[config.mk]
export PLATFORM = ihp-sg13g2
export DESIGN_NAME = clus_ctrl
export DESIGN_NICKNAME = d
export VERILOG_FILES = /design/src/rtl/clus_ctrl_pkg.sv /design/src/rtl/clus_ctrl_rdbuf.sv /design/src/rtl/clus_ctrl.sv
export SDC_FILE = /design/constraint.sdc
export NUM_CORES = 1
export LEC_CHECK = 0
export ABC_AREA = 1
export BUFFER_PORTS_ARGS = -buffer_cell sg13g2_buf_2
export CAP_MARGIN = 10
export CORE_UTILIZATION = 25
export CTS_BUF_LIST = sg13g2_buf_8
export CTS_CLUSTER_DIAMETER = 100
export DETAILED_ROUTE_END_ITERATION = 10
export PLACE_DENSITY = 0.53
export SETUP_SLACK_MARGIN = 0.4
export SLEW_MARGIN = 5
export SYNTH_ARGS = -nofsm -noshare
export SYNTH_HDL_FRONTEND = slang
export SYNTH_SLANG_ARGS = --single-unit
export TNS_END_PERCENT = 30
[constraint.sdc]
create_clock -name clk -period 2.6 [get_ports clk]
set_input_delay 0.52 -clock clk [delete_from_list [all_inputs] [get_ports clk]]
set_output_delay 0.52 -clock clk [all_outputs]
set_load 0.02 [all_outputs]
[src/rtl/clus_ctrl_pkg.sv]
`default_nettype none
// ============================================================================
//  Module  : clus_ctrl_pkg
//  Purpose : Shared types for the cluster sequencer: the FSM state encoding
//            and a helper that sizes counters from their maximum count.
//  Rev     : 1.0  initial release
// ============================================================================
package clus_ctrl_pkg;

  typedef enum logic [3:0] {
    IDLE    = 4'd0,
    LOAD_W  = 4'd1,
    LOAD_I  = 4'd2,
    SPAD_W  = 4'd3,
    SPAD_I  = 4'd4,
    KICK    = 4'd5,
    COMPUTE = 4'd6,
    DRAIN   = 4'd7,
    READ    = 4'd8
  } state_t;

  // Width of a counter that must be able to hold the value n.
  function automatic int cnt_width(input int n);
    return $clog2(n) + 1;
  endfunction

endpackage
`default_nettype wire

[src/rtl/clus_ctrl_rdbuf.sv]
`default_nettype none
// ============================================================================
//  Module  : clus_ctrl_rdbuf
//  Purpose : Psum readout engine. Issues GLB psum reads and holds each
//            returned word in a single-entry output register with
//            valid/ready. One read is outstanding at most; a new read is
//            issued only when the output register is (or is about to be)
//            empty.
//  Ports   : clk, rst          - clock, synchronous active-high reset
//            i_en              - readout phase active; low clears the count
//            o_read_req/addr   - GLB psum read request and address
//            i_read_data       - GLB psum data, valid 1 cycle after request
//            o_out_valid/data  - output word register
//            i_out_ready       - downstream accept
//            o_last_acc        - accept of the final psum word (combinational)
//  Rev     : 1.0  initial release
// ============================================================================
module clus_ctrl_rdbuf
  import clus_ctrl_pkg::*;
#(
  parameter int DATA_BITWIDTH = 16,
  parameter int ADDR_BITWIDTH = 10,
  parameter int PSUM_CNT      = 100,
  parameter int PSUM_GLB_BASE = 0
) (
  input  logic                     clk,
  input  logic                     rst,
  input  logic                     i_en,
  output logic                     o_read_req,
  output logic [ADDR_BITWIDTH-1:0] o_read_addr,
  input  logic [DATA_BITWIDTH-1:0] i_read_data,
  output logic                     o_out_valid,
  input  logic                     i_out_ready,
  output logic [DATA_BITWIDTH-1:0] o_out_data,
  output logic                     o_last_acc
);

  localparam int c_RCNT_W = cnt_width(PSUM_CNT);

  logic [c_RCNT_W-1:0]      r_rcnt;
  logic                     r_read_req;
  logic                     r_pend;      // GLB data arrives this cycle
  logic [ADDR_BITWIDTH-1:0] r_read_addr;
  logic                     r_out_valid;
  logic [DATA_BITWIDTH-1:0] r_out_data;

  logic                w_acc;
  logic                w_last_acc;
  logic                w_issue;
  logic [c_RCNT_W-1:0] w_rcnt_nxt;

  assign w_acc      = r_out_valid & i_out_ready;
  assign w_last_acc = w_acc && (r_rcnt == c_RCNT_W'(PSUM_CNT - 1));
  assign w_rcnt_nxt = w_acc ? (r_rcnt + c_RCNT_W'(1)) : r_rcnt;

  // The accept of a non-final word frees the register on this edge, so the
  // next read may be issued alongside it. After the final word nothing more
  // is read.
  assign w_issue = i_en && !r_read_req && !r_pend &&
                   (!r_out_valid || (w_acc && !w_last_acc));

  always_ff @(posedge clk) begin
    if (rst) begin
      r_rcnt      <= '0;
      r_read_req  <= 1'b0;
      r_pend      <= 1'b0;
      r_read_addr <= '0;
      r_out_valid <= 1'b0;
      r_out_data  <= '0;
    end else begin
      r_read_req <= w_issue;
      if (w_issue) begin
        r_read_addr <= ADDR_BITWIDTH'(PSUM_GLB_BASE) + ADDR_BITWIDTH'(w_rcnt_nxt);
      end
      r_pend <= r_read_req;
      if (r_pend) begin
        r_out_valid <= 1'b1;
        r_out_data  <= i_read_data;
      end else if (w_acc) begin
        r_out_valid <= 1'b0;
      end
      r_rcnt <= i_en ? w_rcnt_nxt : '0;
    end
  end

  assign o_read_req  = r_read_req;
  assign o_read_addr = r_read_addr;
  assign o_out_valid = r_out_valid;
  assign o_out_data  = r_out_data;
  assign o_last_acc  = w_last_acc;

endmodule
`default_nettype wire

[src/rtl/clus_ctrl.sv]
`default_nettype none
// ============================================================================
//  Module  : clus_ctrl
//  Purpose : Layer-job sequencer for the cluster top. Streams weights then
//            iacts into the GLB, requests spad loads, pulses start, waits for
//            compute done plus a drain delay, then streams final psums out.
//  Ports   : clk, reset                         - clock, sync active-high reset
//            job_start / busy / job_done        - job control
//            in_valid / in_ready / in_data      - input word stream
//            write_en_* / w_addr_* / w_data_*   - GLB weight/iact writes
//            load_spad_ctrl_* / load_done_*     - spad load handshake
//            start / write_psum_ctrl            - PE start, compute done
//            read_req_psum / r_addr_psum / r_data_psum - GLB psum read
//            out_valid / out_ready / out_data   - psum output stream
//            perf_cycles                        - busy-cycle counter
//  Config  : CLUS_CTRL_PERF_EN adds perf_cycles (clears on job accept,
//            counts busy cycles, saturates).
//  Rev     : 1.0  initial release
// ============================================================================
module clus_ctrl
  import clus_ctrl_pkg::*;
#(
  parameter int DATA_BITWIDTH = 16,
  parameter int ADDR_BITWIDTH = 10,
  parameter int kernel_size   = 3,
  parameter int act_size      = 12,
  parameter int PSUM_CNT      = 100,
  parameter int W_GLB_BASE    = 0,
  parameter int A_GLB_BASE    = 0,
  parameter int PSUM_GLB_BASE = 0,
  parameter int DRAIN_CYCLES  = 4
) (
  input  logic                     clk,
  input  logic                     reset,
  input  logic                     job_start,
  output logic                     busy,
  output logic                     job_done,
  input  logic                     in_valid,
  output logic                     in_ready,
  input  logic [DATA_BITWIDTH-1:0] in_data,
  output logic                     write_en_wght,
  output logic [ADDR_BITWIDTH-1:0] w_addr_wght,
  output logic [DATA_BITWIDTH-1:0] w_data_wght,
  output logic                     write_en_iact,
  output logic [ADDR_BITWIDTH-1:0] w_addr_iact,
  output logic [DATA_BITWIDTH-1:0] w_data_iact,
  output logic                     load_spad_ctrl_wght,
  output logic                     load_spad_ctrl_iact,
  input  logic                     load_done_wght,
  input  logic                     load_done_iact,
  output logic                     start,
  input  logic                     write_psum_ctrl,
  output logic                     read_req_psum,
  output logic [ADDR_BITWIDTH-1:0] r_addr_psum,
  input  logic [DATA_BITWIDTH-1:0] r_data_psum,
  output logic                     out_valid,
  input  logic                     out_ready,
  output logic [DATA_BITWIDTH-1:0] out_data
`ifdef CLUS_CTRL_PERF_EN
  ,
  output logic [31:0]              perf_cycles
`endif
);

  localparam int c_W_CNT  = kernel_size * kernel_size;
  localparam int c_A_CNT  = act_size * act_size;
  localparam int c_LCNT_W = cnt_width((c_W_CNT > c_A_CNT) ? c_W_CNT : c_A_CNT);
  localparam int c_DCNT_W = cnt_width(DRAIN_CYCLES + 1);

  state_t              r_state, w_state_nxt;
  logic [c_LCNT_W-1:0] r_cnt, w_cnt_nxt;
  logic [c_DCNT_W-1:0] r_dcnt, w_dcnt_nxt;

  logic                     r_busy, r_job_done, r_in_ready;
  logic                     r_wen_w, r_wen_i;
  logic [ADDR_BITWIDTH-1:0] r_waddr_w, r_waddr_i;
  logic [DATA_BITWIDTH-1:0] r_wdata_w, r_wdata_i;
  logic                     r_ld_w, r_ld_i, r_start;

  logic w_hs;
  logic w_job_acc;
  logic w_last_acc;
  logic w_rd_en;

  // in_ready is only ever high in the two load states, so it doubles as the
  // load-phase qualifier for the handshake.
  assign w_hs      = in_valid & r_in_ready;
  assign w_job_acc = (r_state == IDLE) && job_start;
  assign w_rd_en   = (r_state == READ);

  always_ff @(posedge clk) begin
    if (reset) begin
      r_state <= IDLE;
      r_cnt   <= '0;
      r_dcnt  <= '0;
    end else begin
      r_state <= w_state_nxt;
      r_cnt   <= w_cnt_nxt;
      r_dcnt  <= w_dcnt_nxt;
    end
  end

  always_comb begin
    w_state_nxt = r_state;
    w_cnt_nxt   = r_cnt;
    w_dcnt_nxt  = r_dcnt;
    case (r_state)
      IDLE: begin
        if (job_start) begin
          w_state_nxt = LOAD_W;
          w_cnt_nxt   = '0;
        end
      end
      LOAD_W: begin
        if (w_hs) begin
          if (r_cnt == c_LCNT_W'(c_W_CNT - 1)) begin
            w_state_nxt = LOAD_I;
            w_cnt_nxt   = '0;
          end else begin
            w_cnt_nxt = r_cnt + c_LCNT_W'(1);
          end
        end
      end
      LOAD_I: begin
        if (w_hs) begin
          if (r_cnt == c_LCNT_W'(c_A_CNT - 1)) begin
            w_state_nxt = SPAD_W;
            w_cnt_nxt   = '0;
          end else begin
            w_cnt_nxt = r_cnt + c_LCNT_W'(1);
          end
        end
      end
      SPAD_W:  if (load_done_wght) w_state_nxt = SPAD_I;
      SPAD_I:  if (load_done_iact) w_state_nxt = KICK;
      KICK:    w_state_nxt = COMPUTE;
      COMPUTE: begin
        if (write_psum_ctrl) begin
          w_state_nxt = DRAIN;
          w_dcnt_nxt  = c_DCNT_W'(DRAIN_CYCLES);
        end
      end
      DRAIN: begin
        if (r_dcnt == '0) w_state_nxt = READ;
        else              w_dcnt_nxt  = r_dcnt - c_DCNT_W'(1);
      end
      READ:    if (w_last_acc) w_state_nxt = IDLE;
      default: w_state_nxt = IDLE;
    endcase
  end

  // Level-type outputs are registered from the next state so they line up
  // exactly with the state they belong to.
  always_ff @(posedge clk) begin
    if (reset) begin
      r_busy     <= 1'b0;
      r_job_done <= 1'b0;
      r_in_ready <= 1'b0;
      r_wen_w    <= 1'b0;
      r_waddr_w  <= '0;
      r_wdata_w  <= '0;
      r_wen_i    <= 1'b0;
      r_waddr_i  <= '0;
      r_wdata_i  <= '0;
      r_ld_w     <= 1'b0;
      r_ld_i     <= 1'b0;
      r_start    <= 1'b0;
    end else begin
      r_busy     <= (w_state_nxt != IDLE);
      r_in_ready <= (w_state_nxt == LOAD_W) || (w_state_nxt == LOAD_I);
      r_ld_w     <= (w_state_nxt == SPAD_W);
      r_ld_i     <= (w_state_nxt == SPAD_I);
      r_start    <= (w_state_nxt == KICK);
      r_job_done <= w_last_acc;

      r_wen_w <= (r_state == LOAD_W) && w_hs;
      if ((r_state == LOAD_W) && w_hs) begin
        r_waddr_w <= ADDR_BITWIDTH'(W_GLB_BASE) + ADDR_BITWIDTH'(r_cnt);
        r_wdata_w <= in_data;
      end
      r_wen_i <= (r_state == LOAD_I) && w_hs;
      if ((r_state == LOAD_I) && w_hs) begin
        r_waddr_i <= ADDR_BITWIDTH'(A_GLB_BASE) + ADDR_BITWIDTH'(r_cnt);
        r_wdata_i <= in_data;
      end
    end
  end

  clus_ctrl_rdbuf #(
    .DATA_BITWIDTH (DATA_BITWIDTH),
    .ADDR_BITWIDTH (ADDR_BITWIDTH),
    .PSUM_CNT      (PSUM_CNT),
    .PSUM_GLB_BASE (PSUM_GLB_BASE)
  ) u_rdbuf (
    .clk         (clk),
    .rst         (reset),
    .i_en        (w_rd_en),
    .o_read_req  (read_req_psum),
    .o_read_addr (r_addr_psum),
    .i_read_data (r_data_psum),
    .o_out_valid (out_valid),
    .i_out_ready (out_ready),
    .o_out_data  (out_data),
    .o_last_acc  (w_last_acc)
  );

`ifdef CLUS_CTRL_PERF_EN
  logic [31:0] r_perf;

  always_ff @(posedge clk) begin
    if (reset) begin
      r_perf <= '0;
    end else if (w_job_acc) begin
      r_perf <= '0;
    end else if ((r_state != IDLE) && (r_perf != '1)) begin
      r_perf <= r_perf + 32'd1;
    end
  end

  assign perf_cycles = r_perf;
`else
  logic w_unused_acc;
  assign w_unused_acc = w_job_acc;
`endif

  assign busy                = r_busy;
  assign job_done            = r_job_done;
  assign in_ready            = r_in_ready;
  assign write_en_wght       = r_wen_w;
  assign w_addr_wght         = r_waddr_w;
  assign w_data_wght         = r_wdata_w;
  assign write_en_iact       = r_wen_i;
  assign w_addr_iact         = r_waddr_i;
  assign w_data_iact         = r_wdata_i;
  assign load_spad_ctrl_wght = r_ld_w;
  assign load_spad_ctrl_iact = r_ld_i;
  assign start               = r_start;

endmodule
`default_nettype wire

==> results of run 1 <==
where the power goes:
group,internal [W],switching (W)
combinational,0.0000417,0.0000863
sequential,0.00231,0.00000689
clock,0.000480,0.000411
worst paths after layout:
kind / from / to / depth (start not counted)
hold / removal: r_dcnt[3] / r_dcnt[3] / 2
setup reg to reg: r_state[3] / w_data_iact[7] / 7
setup / recovery: r_state[3] / w_data_iact[7] / 7
hold reg to reg: r_dcnt[3] / r_dcnt[3] / 2
metal layers:
metal	wire, um	track usage, %	vias up
Metal1	-	-	2181
Metal2	9280	11.4	1691
Metal3	8380	8.47	23
Metal4	128	0	0
Metal5	0	0	-
area by class of cell:
cell class	instances	share of cell area, %
multi-input cells	295	24.0
flip-flops and latches	110	48.6
repair buffers	159	12.4
inverters	76	3.80
clock buffers	17	3.62
tie cells	114	7.46
clock inverters	2	0.0982
Yosys cell counts:
cell,count
buf_2,5
o21ai_1,79
a21oi_1,88
nand4_1,2
a22oi_1,1
and2_1,6
nor3_2,2
xnor2_1,6
tielo,1
nand3_1,16
and3_1,1
inv_1,74
tiehi,1
nand2_2,1
buf_1,26
inv_4,1
inv_2,1
xor2_1,1
nand2_1,28
nor2_1,27
nand2b_1,4
nand3b_1,2
nor2_2,5
nor2b_1,10
nor3_1,14
dfrbpq_1,110
buf_4,1
a21o_1,2
cell usage in the layout (no fill, tap or decap):
master and count:
a21oi_1 88, nand3b_1 2, tielo 4, nand2_2 1, a22oi_1 1, and2_1 6
and3_1 1, nand2b_1 4, buf_1 36, xor2_1 1, o21ai_1 79, nor3_1 14
nand2_1 28, tiehi 110, inv_2 1, nor2_2 5, nand3_1 16, nor2b_1 10
dfrbpq_1 110, a21o_1 2, nor2_1 27, inv_4 1, buf_8 17, buf_2 123
xnor2_1 6, inv_1 76, nand4_1 2, nor3_2 2
stage by stage:
stage / setup WS [ns] / utilization (%) / cell area (um^2) / std cells
after global routing: 0.779 / 32.1 / 11100 / 773
after floorplan: 1.21 / - / 9550 / 627
after detailed placement: 0.728 / 31.0 / 10700 / 754
final: 0.978 / 32.1 / 11100 / 773
after global placement: 0.781 / 31.0 / 10700 / 754
after CTS: 0.915 / 32.1 / 11100 / 773
logic make-up after synthesis:
family                    synth area share [%]
DFF                                       61.7
xor gates and xnor gates                  1.16
and+or+nand+nor                           11.6
AOI/OAI and AO/OA                         17.8
buffers and inverters                     7.66
other                                    0.166
worst max-delay path: stages (launching register included):
cell      delay (ns)
dfrbpq_1        0.20
nor2_2          0.12
nand3_1         0.21
nor2_1          0.39
buf_1           0.23
buf_1           0.19
o21ai_1         0.09
a21oi_1         0.07
registers in the layout (all words and copies together) (netlist names):
register / count
u_rdbuf.o_out_data: 16
w_data_iact: 16
w_data_wght: 16
r_cnt: 9
w_addr_iact: 9
w_addr_wght: 9
u_rdbuf.o_read_addr: 8
u_rdbuf.r_rcnt: 8
r_dcnt: 4
r_state: 4
busy: 1
in_ready: 1
job_done: 1
load_spad_ctrl_iact: 1
load_spad_ctrl_wght: 1
start: 1
u_rdbuf.o_out_valid: 1
u_rdbuf.o_read_req: 1
u_rdbuf.r_pend: 1
write_en_iact: 1
write_en_wght: 1
==> results.tsv, run 1 <==
metric	value	unit
cp_data_required_time	2.71	ns
postSynthAreaPerCell	17.0	um^2
tightest_slew	0.405	ns
globalplace.congestion	0.508	
fp.coreArea	0.0345	mm^2
cp.arrival	1.73	ns
ios	128	
clk_latency	0.23	ns
critPathCaptureType	register	
period_needed	1.62	ns
overflow	0	
synth_area_leaders	dfrbpq_1, a21oi_1, o21ai_1	
first_pass_iters	4	
area_delta_synth_final	26.9	%
ant_nets	0	
cts_sinks	110	
synthesis.area	0.00874	mm^2
violations	max-fanout violations	
wl_per_cell	23.0	um
path_max_fanout	8	
min_period_over_period	62.4	%
drive_gt1_share	19.4	%
drt_iter0_drc	147	
grtUsageTotal	4.91	%
fmax	617	MHz
fillers	2330	
vias	3895	
grt_pass1_vias	4137	
drv_fanout	1	
drc	0	
netlist_instances	515	
setup_tns	0	ns
cts_setup_buffers	0	
clk_pin_slew	0.03	ns
numCtsBuffers	17	
leakagePower	1500	nW
finClkSkew	0.00233	ns
vias_per_cell	5.04	
rsz0062_at_grt	false	
tapCellCount	0	
start_util	25.3	%
vdd_drop_max	4.25	mV
seq_area_frac_synth	61.7	%
finalMaxSlewViolations	0	
multiInputGateArea	0.00266	mm^2
cts_buffer_depth	2	
maxSlewHeadroom	83.9	%
die_area	0.0493	mm^2
max_cap_violations	0	
rows	49	
nNetsFinal	813	
ys_warn_count	1	
critPathKind	reg -> reg	
ys_types	28	
finalSetupViolCount	0	
critPathLaunchType	register	
yosys.area.top_type	dfrbpq_1	
register_area	0.00539	mm^2
portBuffers	123	
cts_hold_buf	0	
outcome	complete, but fails checks	
htreeDepth	4	
grt_antenna_before_repair	0	
die_h	222	um
finalHoldViolCount	0	
grt_pass1_wl	27000	um
rrSetupSlack	0.98	ns
antenna_cells	0	
grt_max_degree	17	
cts_tree	done	
post_cts_resized	0	
hold_path_class	reg -> reg	
cts-root-buf	buf_8	
hold_ws	0.282	ns
finalPower	0.00334	W
synth_seq_cells	110	
die_w	222	um
synth_top_area_share	61.7	%
dp_hpwl	14200	um
power.density	301	mW/mm^2
routed_wl	17800	um
Note: power is estimated with default switching activity, not from simulation.
==> inputs of run 2 (changes only) <==
--- a/config.mk
+++ b/config.mk
@@ -12,7 +12,7 @@
 export CTS_BUF_LIST = sg13g2_buf_8
 export CTS_CLUSTER_DIAMETER = 100
 export DETAILED_ROUTE_END_ITERATION = 10
-export PLACE_DENSITY = 0.53
+export PLACE_DENSITY = 0.54
 export SETUP_SLACK_MARGIN = 0.4
 export SLEW_MARGIN = 5
 export SYNTH_ARGS = -nofsm -noshare
==> constraint.sdc (replaced) <==
create_clock -name clk -period 1.4 [get_ports clk]
set_input_delay 0.28 -clock clk [delete_from_list [all_inputs] [get_ports clk]]
set_output_delay 0.28 -clock clk [all_outputs]
set_load 0.02 [all_outputs]
==> run 2 against run 1 <==
Net effect: the flow still finishes with violations (max-fanout violations); sequential share of layout area decreased by 5.2 points; register-to-register slack got worse by 0.77 ns; combinational power increased by 130%; largest cell class unchanged; largest power group unchanged.
==> results.tsv, run 2 (synthesized netlist as in run 1, its figures left out) <==
metric	value	unit
fp.coreArea	0.0345	mm^2
path_buf_inv	4	
rows	49	
finalMaxSlewViolations	0	
p_int	0.00530	W
wl_per_cell	22.2	um
vias_per_cell	4.94	
max_stage_delay	0.19	ns
vias	4172	
final_cell_mix	buf_2, tiehi, dfrbpq_1	
multiInputGateArea	0.00283	mm^2
htreeDepth	4	
drt_iter0_drc	118	
cp_data_required_time	1.51	ns
leakagePower	1440	nW
setup_tns	0	ns
drc	0	
cts-root-buf	buf_8	
ant_nets	0	
grt_antenna_before_repair	0	
grt_pass1_wl	27900	um
critPathCaptureType	register	
grtUsageTotal	5.06	%
globalplace.congestion	0.507	
cts_buffer_depth	2	
antenna_cells	0	
drv_fanout	1	
finalHoldViolCount	0	
pwr-share-comb	4.7	%
clkPwrFrac	26.6	%
crit_slowest_cell	dfrbpq_2	
vdd_drop_max	4.26	mV
switching_share	15.4	%
grt_pass1_vias	4340	
die_area	0.0493	mm^2
start_util	25.3	%
crit_chain	nor2_2 -> nand3_1 -> buf_1 -> buf_1 -> buf_1 -> buf_2 -> a21oi_2 -> o21ai_1 -> nor3_1	
power.density	503	mW/mm^2
tapCellCount	0	
clk_pin_slew	0.04	ns
critPathLaunchType	register	
numCtsBuffers	17	
min_period_over_period	84.9	%
cp.arrival	1.30	ns
routed_wl	18700	um
overflow	0	
violations	max-fanout violations	
final_common_cell	buf_2	
crit_family	simple AND/OR/NAND/NOR gates	
finClkSkew	0.00468	ns
path_max_fanout	5	
cts_tree	done	
critPathKind	reg -> reg	
fmax	841	MHz
register_area	0.00541	mm^2
p_seq_share	68.7	%
first_pass_iters	4	
maxSlewHeadroom	90.1	%
nNetsFinal	884	
tightest_slew	0.248	ns
finalSetupViolCount	0	
crit_top_cell	buf_1	
period_needed	1.19	ns
area_delta_synth_final	42.6	%
drive_gt1_share	28.8	%
dp_hpwl	14100	um
hold_path_class	in -> reg	
portBuffers	123	
die_w	222	um
final_util	36.1	%
outcome	complete, but fails checks	
p_sw	0.000964	W
ios	128	
clk_latency	0.24	ns
fillers	2248	
cts_hold_buf	0	
die_h	222	um
max_cap_violations	0	
grt_max_degree	17	
cts_sinks	110	
rsz0062_at_grt	true	
[run 2: cell types whose count changed in the layout (fill, tap and decap cells not counted), sizes merged]
| cell | before | now |
|---|---|---|
| buf | 176 | 247 |
[run 2: per-stage QoR]
step	setup WS, ns	power, W	hold slack [ns]	area, um^2	instances
3_3_place_gp	0.0618	0.00460	0.275	10800	761
4_1_cts	0.254	0.00632	0.191	11900	812
2_1_floorplan	0.246	0.00449	0.259	9570	627
3_5_place_dp	0.0478	0.00459	0.274	10800	761
5_1_grt	0.101	0.00648	0.182	12500	844
6_report	0.211	0.00627	0.211	12500	844
[run 2: layout make-up]
type	count	share of cell area, %
sequential	110	43.4
clock buffer	17	3.22
inverter	76	3.64
multi-input combinational	295	22.7
clock inverter	2	0.0874
tie	114	6.64
timing repair buffer	230	20.3
[run 2: worst paths after layout]
| check | start | to | slack (ns) | cells past startpoint |
|---|---|---|---|---|
| max | r_state[2] | r_cnt[4] | 0.21 | 9 |
| min | r_data_psum[0] | u_rdbuf.o_out_data[0] | 0.21 | 3 |
| max reg2reg | r_state[2] | r_cnt[4] | 0.21 | 9 |
| min reg2reg | r_dcnt[3] | r_dcnt[3] | 0.28 | 2 |
[run 2: tightest hold or removal path, stage by stage]
cell     delay (ns)
buf_2          0.06
inv_1          0.03
a21oi_1        0.05
[run 2: what timing repair did]
action	CTS	global route
setup buffers	32	32
gates resized for setup	75	44
setup endpoints to repair	86	101
pin swaps	22	29
[run 2: power by group through the flow]
stage	Combinational (W)	Clock, W	Sequential [W]
final	0.000292	0.00167	0.00431
after CTS	0.000267	0.00174	0.00431
after global placement	0.000243	0	0.00435
after global routing	0.000329	0.00185	0.00431
after detailed placement	0.000243	0	0.00435
after floorplan	0.000128	0	0.00436
[run 2: metal layers]
| metal | GRT usage [%] | up-vias | wire length [um] |
|---|---|---|---|
| Metal5 | 0 | - | 28 |
| Metal2 | 12.5 | 1807 | 10100 |
| Metal4 | 0 | 4 | 205 |
| Metal1 | - | 2321 | - |
| Metal3 | 8.20 | 40 | 8410 |
==> inputs of run 3 (changes only) <==
--- a/config.mk
+++ b/config.mk
@@ -5,7 +5,7 @@
 export SDC_FILE = /design/constraint.sdc
 export NUM_CORES = 1
 export LEC_CHECK = 0
-export ABC_AREA = 1
+export ABC_AREA = 0
 export BUFFER_PORTS_ARGS = -buffer_cell sg13g2_buf_2
 export CAP_MARGIN = 10
 export CORE_UTILIZATION = 25
==> constraint.sdc (replaced) <==
create_clock -name clk -period 0.98 [get_ports clk]
set_input_delay 0.196 -clock clk [delete_from_list [all_inputs] [get_ports clk]]
set_output_delay 0.196 -clock clk [all_outputs]
set_load 0.02 [all_outputs]
==> run 3 against run 2 <==
Net effect: the flow finishes with violations (max-fanout violations, negative setup slack); clock-buffer cell count is the same; global-route usage is 0.58 points higher; critical path type unchanged; clock skew rose by 0.0032 ns.
==> results.tsv, run 3 <==
metric	value	unit
outcome	complete, but fails checks	
violations	max-fanout violations, negative setup slack	
synth_area_leaders	dfrbpq_1, nand2_1, a21oi_1	
wl_per_cell	23.0	um
numCtsBuffers	17	
max_stage_delay	0.22	ns
crit_chain	nor2_2 -> and3_2 -> nand2_2 -> nor4_2 -> buf_4 -> buf_1 -> and2_1 -> nor3_2	
synth_top_area_share	59.1	%
vdd_drop_max	21.5	mV
vias_per_cell	4.74	
finClkSkew	0.00790	ns
drive_gt1_share	45.8	%
path_buf_inv	2	
synth.most_common_cell	nand2_1	
fmax	837	MHz
cts_tree	done	
grt_pass1_vias	4810	
clk_pin_slew	0.04	ns
overflow	0	
ios	128	
start_util	25.3	%
cp_data_required_time	1.09	ns
critPathCaptureType	register	
postSynthAreaPerCell	17.0	um^2
nNetsFinal	965	
grtUsageTotal	5.65	%
die_h	226	um
synth_common_cells	nand2_1, dfrbpq_1, a21oi_1	
grt_max_degree	17	
finalSetupViolCount	83	
die_w	226	um
vias	4439	
path_max_fanout	8	
hold_path_class	in -> reg	
drc	0	
hp-start	r_data_psum[0]	
drv_fanout	1	
netlist_instances	536	
final_util	41.5	%
ys_types	33	
critPathLaunchType	register	
first_pass_iters	4	
min_period_over_period	122	%
critPathKind	reg -> reg	
ys_warn_count	1	
worstSetupStartpoint	r_state[0]	
max_cap_violations	0	
crit_slowest_cell	dfrbpq_2	
fillers	2254	
leakagePower	1420	nW
finalHoldViolCount	0	
cp.arrival	1.31	ns
cts_sinks	110	
clk_latency	0.24	ns
area_delta_synth_final	63.8	%
finalMaxSlewViolations	0	
preCtsSetupSlack	-0.289	ns
synth_seq_cells	110	
tightest_slew	0.249	ns
grt_antenna_before_repair	0	
power.density	611	mW/mm^2
grt_pass1_wl	32900	um
rr_startpoint	r_state[0]	
synthesis.area	0.00912	mm^2
htreeDepth	4	
cts-root-buf	buf_8	
period_needed	1.20	ns
dp_hpwl	16000	um
routed_wl	21500	um
cts_buffer_depth	2	
stdcell_count	937	
drt_iter0_drc	162	
portBuffers	123	
final_common_cell	buf_1	
globalplace.congestion	0.490	
fp.coreArea	0.0360	mm^2
dpl.cell_count	870	
worst_slack	-0.215	ns
antenna_cells	0	
ys.flop_type	dfrbpq_1	
crit_family	simple AND/OR/NAND/NOR gates	
die_area	0.0511	mm^2
yosys.area.top_type	dfrbpq_1	
ant_nets	0	
rows	50	
final_cell_mix	buf_1, tiehi, buf_2	
seq_area_frac_synth	59.1	%
tapCellCount	0	
maxSlewHeadroom	90.1	%
rsz0062_at_grt	true	
[run 3: cell count changes in the layout (fill, tap and decap cells not counted), sizes merged, moves of 5 or more]
| cell | change |
|---|---|
| nand2 | +104 |
| buf | +72 |
| o21ai | -71 |
| inv | -59 |
| nand2b | +15 |
| nor2 | +13 |
| and2 | +11 |
| xor2 | +10 |
| a21oi | -7 |
| nand3 | -7 |
| nor4 | +6 |
| nand4 | +5 |
[run 3: power by group]
| part | internal [W] | switching [W] |
|---|---|---|
| logic | 0.000233 | 0.000276 |
| registers | 0.00611 | 0.0000161 |
| clock network | 0.00131 | 0.00117 |
| total | 0.00766 | 0.00147 |
[run 3: layer usage]
metal | vias up | track usage, % | routed length, um
Metal1 | 2504 | - | -
Metal2 | 1915 | 14.0 | 12100
Metal3 | 20 | 9.07 | 9370
Metal4 | 0 | 0 | 92
Metal5 | - | 0 | 0
[run 3: final cells by class]
class                   instances  area, um^2  area share [%]
clock buffers                  17         401            2.68
multi-input cells             375        4010            26.9
clock inverters                14        76.2           0.510
tie cells                     114         827            5.54
inverters                       5        27.2           0.182
repair buffers                302        4120            27.6
flip-flops and latches        110        5480            36.7
[run 3: worst reg2reg max path, stage delays in order (launching register included)]
cell and delay (ns):
dfrbpq_2 0.22, nor2_2 0.10, and3_2 0.16, nand2_2 0.06
nor4_2 0.14, buf_4 0.17, buf_1 0.08, and2_1 0.09
nor3_2 0.04
[run 3: worst paths after layout]
path / to / depth (start not counted) / slack (ns)
worst min-delay path: u_rdbuf.o_out_data[0] / 3 / 0.13
worst max register to register: u_rdbuf.o_read_addr[1] / 8 / -0.22
worst min register to register: w_data_wght[1] / 2 / 0.30
worst max-delay path: u_rdbuf.o_read_addr[1] / 8 / -0.22
[run 3: logic make-up (layout without fill, tap and decap cells)]
| kind of cell | count (synthesis) | in the layout | share of synthesized area (%) |
|---|---|---|---|
| buffers and inverters | 49 | 338 | 4.91 |
| AND/OR/NAND/NOR | 267 | 267 | 24.0 |
| multiplexers | 1 | 1 | 0.199 |
| XOR/XNOR | 15 | 15 | 2.39 |
| flip-flops | 110 | 110 | 59.1 |
| AO/OA/AOI/OAI | 92 | 92 | 9.29 |
| other | 2 | 114 | 0.159 |
[run 3: stage by stage]
stage	setup TNS [ns]	instance area [um^2]	hold slack, ns	total power [W]
detailed placement	-14.25	12000	0.287	0.00656
global placement	-12.63	12000	0.282	0.00656
floorplan	-4.58	10200	0.264	0.00638
finish	-10.65	14900	0.132	0.00913
global route	-18.23	14900	0.105	0.00946
CTS	-10.38	14500	0.110	0.00919
[run 3: repair_timing]
| action | CTS | global route |
|---|---|---|
| setup endpoints to repair | 194 | 194 |
| pin swaps | 78 | 57 |
| setup buffers | 29 | 7 |
| resized for setup | 241 | 77 |
| hold buffers | 0 | 0 |
